File: config.mk
export PLATFORM = asap7
export DESIGN_NAME = rr_prior_encoder
export DESIGN_NICKNAME = d
export VERILOG_FILES = /design/src/rtl/rr_prior_encoder.sv
export SDC_FILE = /design/constraint.sdc
export NUM_CORES = 1
export LEC_CHECK = 0
export BUFFER_PORTS_ARGS = -buffer_cell BUFx2_ASAP7_75t_R
export CAP_MARGIN = 20
export CORE_MARGIN = 1.2
export CORE_UTILIZATION = 59
export CORNER = TC
export CTS_BUF_LIST = BUFx8_ASAP7_75t_R
export DETAILED_ROUTE_END_ITERATION = 7
export GPL_ROUTABILITY_DRIVEN = 0
export PLACE_DENSITY = 0.83
export SYNTH_ARGS = -nofsm -noshare
export SYNTH_HDL_FRONTEND = slang
export SYNTH_SLANG_ARGS = --single-unit
File: constraint.sdc
# times in ps, capacitances in fF
create_clock -name clk -period 440 [get_ports clk]
set_input_delay 88 -clock clk [delete_from_list [all_inputs] [get_ports clk]]
set_output_delay 88 -clock clk [all_outputs]
set_load 0.5 [all_outputs]
File: src/rtl/rr_prior_encoder.sv
// Registered priority encoder with fixed-priority or round-robin search.
// Grants are held until acknowledged; round-robin rotates without bubbles via a pointer bypass.
module rr_prior_encoder #(
  parameter int Width = 8,
  localparam int IdxW = $clog2(Width)
) (
  input  logic            clk,
  input  logic            rst,
  input  logic [Width-1:0] in,
  input  logic            enable,
  input  logic            mode,
  input  logic            ack,
  output logic [IdxW-1:0] out,
  output logic [Width-1:0] out_onehot,
  output logic            out_valid
);

  localparam logic [IdxW-1:0] LastIdx = IdxW'(Width - 1);

  logic [IdxW-1:0]  out_q, out_d;
  logic [Width-1:0] out_onehot_q, out_onehot_d;
  logic             out_valid_q, out_valid_d;
  logic [IdxW-1:0]  ptr_q, ptr_d;

  logic             accept;
  logic [IdxW-1:0]  ptr_eff;
  logic             hi_found;
  logic [IdxW-1:0]  hi_idx, lo_idx, fix_idx, sel;

  always_comb begin
    accept = out_valid_q & ack;
    // Bypass the pointer on an accept so the next search already starts past the accepted grant.
    if (accept && mode) begin
      ptr_eff = (out_q == LastIdx) ? '0 : out_q + IdxW'(1);
    end else begin
      ptr_eff = ptr_q;
    end

    hi_found = 1'b0;
    hi_idx   = '0;
    lo_idx   = '0;
    for (int i = Width - 1; i >= 0; i--) begin
      if (in[i]) begin
        lo_idx = IdxW'(i);
        if (i >= int'(ptr_eff)) begin
          hi_found = 1'b1;
          hi_idx   = IdxW'(i);
        end
      end
    end

    fix_idx = '0;
    for (int i = 0; i < Width; i++) begin
      if (in[i]) fix_idx = IdxW'(i);
    end

    sel = mode ? (hi_found ? hi_idx : lo_idx) : fix_idx;

    out_d        = out_q;
    out_onehot_d = out_onehot_q;
    out_valid_d  = out_valid_q;
    ptr_d        = ptr_q;

    if (!enable) begin
      out_d        = '0;
      out_onehot_d = '0;
      out_valid_d  = 1'b0;
    end else if (out_valid_q && !ack) begin
      out_d        = out_q;
    end else begin
      if (accept && mode) ptr_d = ptr_eff;
      if (in == '0) begin
        out_d        = '0;
        out_onehot_d = '0;
        out_valid_d  = 1'b0;
      end else begin
        out_d       = sel;
        out_valid_d = 1'b1;
        for (int i = 0; i < Width; i++) begin
          out_onehot_d[i] = (sel == IdxW'(i));
        end
      end
    end
  end

  always_ff @(posedge clk or posedge rst) begin
    if (rst) begin
      out_q        <= '0;
      out_onehot_q <= '0;
      out_valid_q  <= 1'b0;
      ptr_q        <= '0;
    end else begin
      out_q        <= out_d;
      out_onehot_q <= out_onehot_d;
      out_valid_q  <= out_valid_d;
      ptr_q        <= ptr_d;
    end
  end

  assign out        = out_q;
  assign out_onehot = out_onehot_q;
  assign out_valid  = out_valid_q;

endmodule

==> summary.txt, run 1 <==
Timing
  • Hold Fails Final Rpt: 0
  • Setup TNS: 0 ps
  • RSZ-0062 raised after global routing: false
  • Final cycle utilization of the critical path: 87.9%
  • Max-slew headroom: about 63%
  • Fin Clk Skew: 1.77 ps
  • Final setup viols: 0
  • Fmax: 2.59 GHz
  • Min Hold Slack: 67.7 ps
  • Max-slew violations: 0
  • Fin worst setup slack: 53.3 ps
  • Crit path time final: 387 ps
  • Least-Margin Pin Slew: 119 ps

Clock tree
  • CTS hold repair buffers: 0
  • Clock root cell: BUFx8
  • H-Tree Depth: 1
  • # Post-CTS Setup Buffers: 0
  • Post-CTS sizing: 0
  • TritonCTS Buffers: 3
  • CTS Buffer Depth: 2
  • CTS Sinks: 15
  • Clk Latency, worst-skew pair: 44 ps
  • Clk pin slew, worst setup/hold paths: 13 ps
  • CTS tree: built

Setup path
  • Element type at the critical path end: register
  • Worst Path Class, Setup: reg -> reg
  • CP startpoint kind: register
  • Critical path data required time: between 400 and 500 ps
  • Worst reg-to-reg path cell count: 7
  • Crit path max fanout: 9
  • WP data arrival: 414 ps

Detailed routing
  • Avg WL per Cell: about 1.7 um
  • First DRT Iteration DRCs: 49
  • Via count: around 1800
  • DRC Markers: 0
  • Routed wire length: 422 um
  • Routed vias/inst: 7.20
  • Pre-Repair DR Iteration Count: 2
  • ANT nets after route: 0

Yosys
  • Avg Cell Area, Syn: 0.128 um^2
  • Post-synth top area cell: DFFASRHQNx1
  • Share of the synthesized area in the top cell type: 26.8%
  • Netlist Area Pre-Place: 21.2 um^2
  • Flops & latches, synth: 15
  • YS warnings: 1
  • Top post-synthesis cells by area: DFFASRHQNx1 (27%), AO21x1 (5.8%), AO32x1 (5.5%)
  • Seq/Total Area, Yosys: 26.8%
  • Post-Synthesis Cells: 166
  • Count of cell types in the netlist: 37

Finish
  • Register area: 5.69 um^2
  • Area Overhead vs Synth: 16.1%
  • Ant diodes: 0
  • Final #Nets: around 220
  • Non-filler instance count after layout: 243
  • Share of layout cells above drive strength 1: between 30% and 40%
  • Footprint of the multi-input gates: 13.5 um^2
  • Layout fillers: between 150 and 200
  • Final core utilization: about three quarters
  • Fin area: 24.7 um^2

Placement
  • Placed Cells: 239
  • DPL Wire Length: 361 um
  • Pre-CTS WS: 39.7 ps
  • Post-DP Area: 24.1 um^2
  • IO Port Bufs: 24

GRT
  • Vias in the first global route: about 1600
  • Largest net degree at the start of global routing: 16
  • Total GRT Usage: 7.63%
  • Grt ovf: 0
  • First-pass GRT wire length: 693 um

Run status
  • Status: completed

Floorplanning
  • Horiz. Die Dim: 8.40 um
  • Die Ht: 8.40 um
  • Initial core utilization: 63.1%
  • Core Rows: 21
  • # IOs: 25
  • CORE AREA: between 30 and 40 um^2
  • Die ar.: 70.6 um^2

Hold path
  • Hold WC Path Type: reg -> reg
  • Worst hold stages: 2

Power
  • Worst vdd ir: around 0.0018 V
  • Leak Pwr: 16.0 nW
  • PD cells: 6520 nW/um^2
  • Pwr Total: 0.161 mW

Run
  • Max-Cap Viols: 0
==> sequential cells by signal, summed over array words and instances (netlist names) <==
register and count:
out 3, out_onehot 8, out_valid 1, ptr_q 3
==> final cells by class <==
cell class                 count  area share, %
clock inverter                 1          0.236
tie                           15           2.66
timing repair buffer          26           7.80
inverter                      24           4.26
multi-input combinational    117           54.9
sequential                    15           23.0
clock buffer                   3           2.13
tap                           42           4.96
==> layout by cell type, fill, tap and decap left out, drive strengths merged, types with 4 or more instances in the layout <==
| master | instances |
|---|---|
| DFFASRHQN | 15 |
| AND3 | 4 |
| OA211 | 4 |
| NOR2 | 5 |
| INV | 25 |
| AND2 | 6 |
| OR4 | 5 |
| OR3 | 10 |
| AO32 | 11 |
| TIEHI | 15 |
| AO221 | 4 |
| NAND2 | 10 |
| OAI21 | 5 |
| OA21 | 10 |
| BUF | 29 |
| AO21 | 14 |
==> Yosys cell counts, drive strengths merged <==
| cell type | number |
|---|---|
| XNOR2 | 1 |
| DFFASRHQN | 15 |
| OAI22 | 1 |
| AO31 | 2 |
| OA21 | 10 |
| OA211 | 4 |
| AO22 | 2 |
| BUF | 9 |
| OA31 | 3 |
| NAND2 | 10 |
| AND4 | 3 |
| AND5 | 2 |
| AO211 | 2 |
| OR3 | 10 |
| NAND3 | 1 |
| NOR3 | 2 |
| AO21 | 14 |
| AOI21 | 2 |
| OAI21 | 5 |
| XOR2 | 1 |
| AND3 | 4 |
| TIEHI | 1 |
| AO221 | 4 |
| AND2 | 6 |
| OA22 | 1 |
| OR4 | 5 |
| INV | 24 |
| NOR2 | 5 |
| OR2 | 3 |
| AO32 | 11 |
| AOI211 | 1 |
| AOI221 | 2 |
==> worst paths after layout <==
| kind | start | to | slack [ps] |
|---|---|---|---|
| hold / removal | out_onehot[2] | out_onehot[2] | 68 |
| min in group asynchronous | rst | out[0] | 71 |
| hold reg to reg | out_onehot[2] | out_onehot[2] | 68 |
| setup / recovery | out[1] | out[1] | 53 |
| max in group asynchronous | rst | out_onehot[0] | 346 |
| setup reg to reg | out[1] | out[1] | 53 |
==> where the power goes <==
group / internal [mW] / total, mW / switching (mW)
Combinational: 0.0377 / 0.0783 / 0.0406
Clock: 0.0237 / 0.0367 / 0.0130
Sequential: 0.0371 / 0.0459 / 0.00881
==> kinds of logic after synthesis <==
family	after synthesis	share of synthesized area [%]
compound gates	64	38.3
xor+xnor	2	1.51
flops	15	26.8
simple gates	51	24.0
buf+inv	33	9.27
other cells	1	0.206
==> worst max-delay path: stages (launching register included) <==
cell         delay, ps
DFFASRHQNx1         95
OA21x2              44
OR4x1               49
AO221x1             44
AOI221x1            30
AND5x2              47
AO211x2             30
AO32x2              29
==> layer usage <==
metal / up-vias / global-route usage [%] / wire [um]
M1: 671 / - / -
M2: 944 / 15.7 / 145
M3: 118 / 16.3 / 217
M4: 17 / 1.67 / 39
M5: 0 / 3.55 / 20
M6: 0 / 0 / 0
M7: - / 0 / 0
No activity file was read; power rests on OpenSTA's default activity.
==> inputs of run 2 (changes only) <==
--- a/config.mk
+++ b/config.mk
@@ -13,6 +13,8 @@
 export CTS_BUF_LIST = BUFx8_ASAP7_75t_R
 export DETAILED_ROUTE_END_ITERATION = 7
 export GPL_ROUTABILITY_DRIVEN = 0
+export GPL_TIMING_DRIVEN = 0
+export HOLD_SLACK_MARGIN = 2.0
 export PLACE_DENSITY = 0.83
 export SYNTH_ARGS = -nofsm -noshare
 export SYNTH_HDL_FRONTEND = slang
==> summary.txt, run 2 (same netlist as run 1, synthesis figures left out) <==
Floorplanning
  • Die ar.: 70.6 um^2 (unchanged)
  • Die Ht: 8.40 um (unchanged)
  • CORE AREA: 33.7 um^2 (unchanged)
  • # IOs: 25 (unchanged)
  • Initial core utilization: 63.1% (unchanged)
  • Horiz. Die Dim: 8.40 um (unchanged)
  • Core Rows: 21 (unchanged)

Power
  • PD cells: 6480 nW/um^2 (-0.57%)
  • Leak Pwr: 16.8 nW (+4.9%)
  • Worst vdd ir: 0.00181 V (-0.61%)

Timing
  • Least-Margin Pin Slew: 119 ps (+0.497 ps)
  • Crit path time final: 377 ps (-9.64 ps)
  • Setup TNS: 0 ps (unchanged)
  • Max-slew headroom: 62.8% (-0.16 points)
  • Fmax: 2.65 GHz (+2.6%)
  • Final setup viols: 0 (unchanged)
  • Fin Clk Skew: 1.29 ps (-0.478 ps)
  • Final cycle utilization of the critical path: 85.7% (-2.2 points)
  • Hold Fails Final Rpt: 0 (unchanged)
  • Max-slew violations: 0 (unchanged)
  • Min Hold Slack: 67.9 ps (+0.206 ps)
  • RSZ-0062 raised after global routing: false

GRT
  • Largest net degree at the start of global routing: 16 (unchanged)
  • Grt ovf: 0 (unchanged)
  • Vias in the first global route: 1659 (+1.2%)
  • Total GRT Usage: 8.19% (+0.55 points)
  • First-pass GRT wire length: 738 um (+6.5%)

Clock tree
  • CTS Buffer Depth: 2 (unchanged)
  • CTS hold repair buffers: 0 (unchanged)
  • # Post-CTS Setup Buffers: 0 (unchanged)
  • Clk Latency, worst-skew pair: 43 ps (about the same)
  • TritonCTS Buffers: 3 (unchanged)
  • Post-CTS sizing: 0 (unchanged)
  • Clock root cell: BUFx8
  • H-Tree Depth: 1 (unchanged)
  • Clk pin slew, worst setup/hold paths: 13 ps (about the same)
  • CTS tree: built
  • CTS Sinks: 15 (unchanged)

Detailed routing
  • Wl on M2: 157 um (+8.3%)
  • DRC Markers: 0 (unchanged)
  • ANT nets after route: 0 (unchanged)
  • Top routing layer used: M5
  • M4 Wirelength: 40 um (+2.6%)
  • Routed vias/inst: 6.97 (-3.2%)
  • Pre-Repair DR Iteration Count: 3 (+1)
  • First DRT Iteration DRCs: 45 (-8.2%)
  • Via count: 1722 (-1.6%)
  • M3 Routed Length: 223 um (+2.8%)
  • Avg WL per Cell: 1.77 um (+1.6%)
  • Routed wire length: 436 um (+3.3%)

Finish
  • Commonest non-fill, non-tap cell in the layout: BUFx2
  • Ant diodes: 0 (unchanged)
  • Area Overhead vs Synth: 18.5%
  • Final #Nets: 219 (+1.9%)
  • Share of layout cells above drive strength 1: 33.7% (+0.82 points)
  • Layout fillers: 206 (+7.3%)
  • Most frequent cells in the layout: BUFx2 (26), INVx1 (25), DFFASRHQNx1 (15), TIEHIx1 (15), AO21x1 (14)
  • Fin area: 25.2 um^2 (+2.1%)
  • Max FFs per register: 8 (unchanged)

Hold path
  • Hold WC Path Type: reg -> reg

Setup path
  • Largest stage delay, worst path: 68 ps (-27 ps)
  • Worst Path Class, Setup: reg -> reg
  • WP data arrival: 404 ps (-10 ps)
  • Critical path data required time: 467 ps (about the same)
  • Slowest CP cell: DFFASRHQNx1
  • Element type at the critical path end: register
  • Crit path max-delay family: compound AO/OA/AOI/OAI gates
  • Crit path max fanout: 10 (+1)
  • CP Buf/Inv Count: 1 (+1)
  • CP startpoint kind: register
  • Worst-path cell chain: BUFx6f > OA21x2 > OR4x1 > AO221x1 > AOI221x1 > AND5x2 > AO211x2 > AO32x2

Placement
  • Post-DP Area: 24.6 um^2 (+2.2%)
  • DPL Wire Length: 369 um (+2.2%)
  • IO Port Bufs: 21 (-13%)

Run status
  • Status: completed

Run
  • Max-Cap Viols: 0 (unchanged)
run 2: through the flow:
step,util (%),worst slack [ps],power (mW),instances
2_1_floorplan,-,69.8,0.113,180
6_report,74.8,62.9,0.163,247
5_1_grt,74.8,51.5,0.169,247
3_3_place_gp,73.1,49.3,0.125,243
3_5_place_dp,73.1,47.3,0.127,243
4_1_cts,74.8,66.9,0.163,247
run 2: layout make-up:
type                       count  area [um^2]  share of cell area, %
buffer                         9        0.919                   3.65
clock buffer                   3        0.525                   2.08
clock inverter                 1       0.0437                  0.174
inverter                      24         1.05                   4.17
multi-input combinational    117         13.5                   53.8
sequential                    15         5.69                   22.6
tap                           42         1.22                   4.86
tie                           15        0.656                   2.61
timing repair buffer          21         1.53                   6.08
run 2: worst min-delay path, stage by stage (launching register included):
cell and delay [ps]:
DFFASRHQNx1 52, INVx1 10, AO32x1 20
run 2: path summary, 6_finish.rpt:
path                          startpoint       endpoint  slack [ps]  cells after the start
max                               out[0]         out[1]          63                      8
min                        out_onehot[4]  out_onehot[4]          68                      2
max reg2reg                       out[0]         out[1]          63                      8
min reg2reg                out_onehot[4]  out_onehot[4]          68                      2
max in group asynchronous            rst  out_onehot[1]         346                      2
min in group asynchronous            rst       ptr_q[1]          71                      2
run 2: per-layer routing:
| metal | vias up | track usage, % |
|---|---|---|
| M1 | 679 | - |
| M6 | 0 | 0 |
| M4 | 14 | 1.67 |
| M7 | - | 0 |
| M5 | 0 | 2.92 |
| M2 | 936 | 17.8 |
| M3 | 93 | 17.4 |
run 2: where the power goes:
group | switching, mW | internal (mW) | total [mW]
logic | 0.0439 | 0.0398 | 0.0837
registers | 0.00611 | 0.0371 | 0.0432
clock network | 0.0129 | 0.0235 | 0.0364
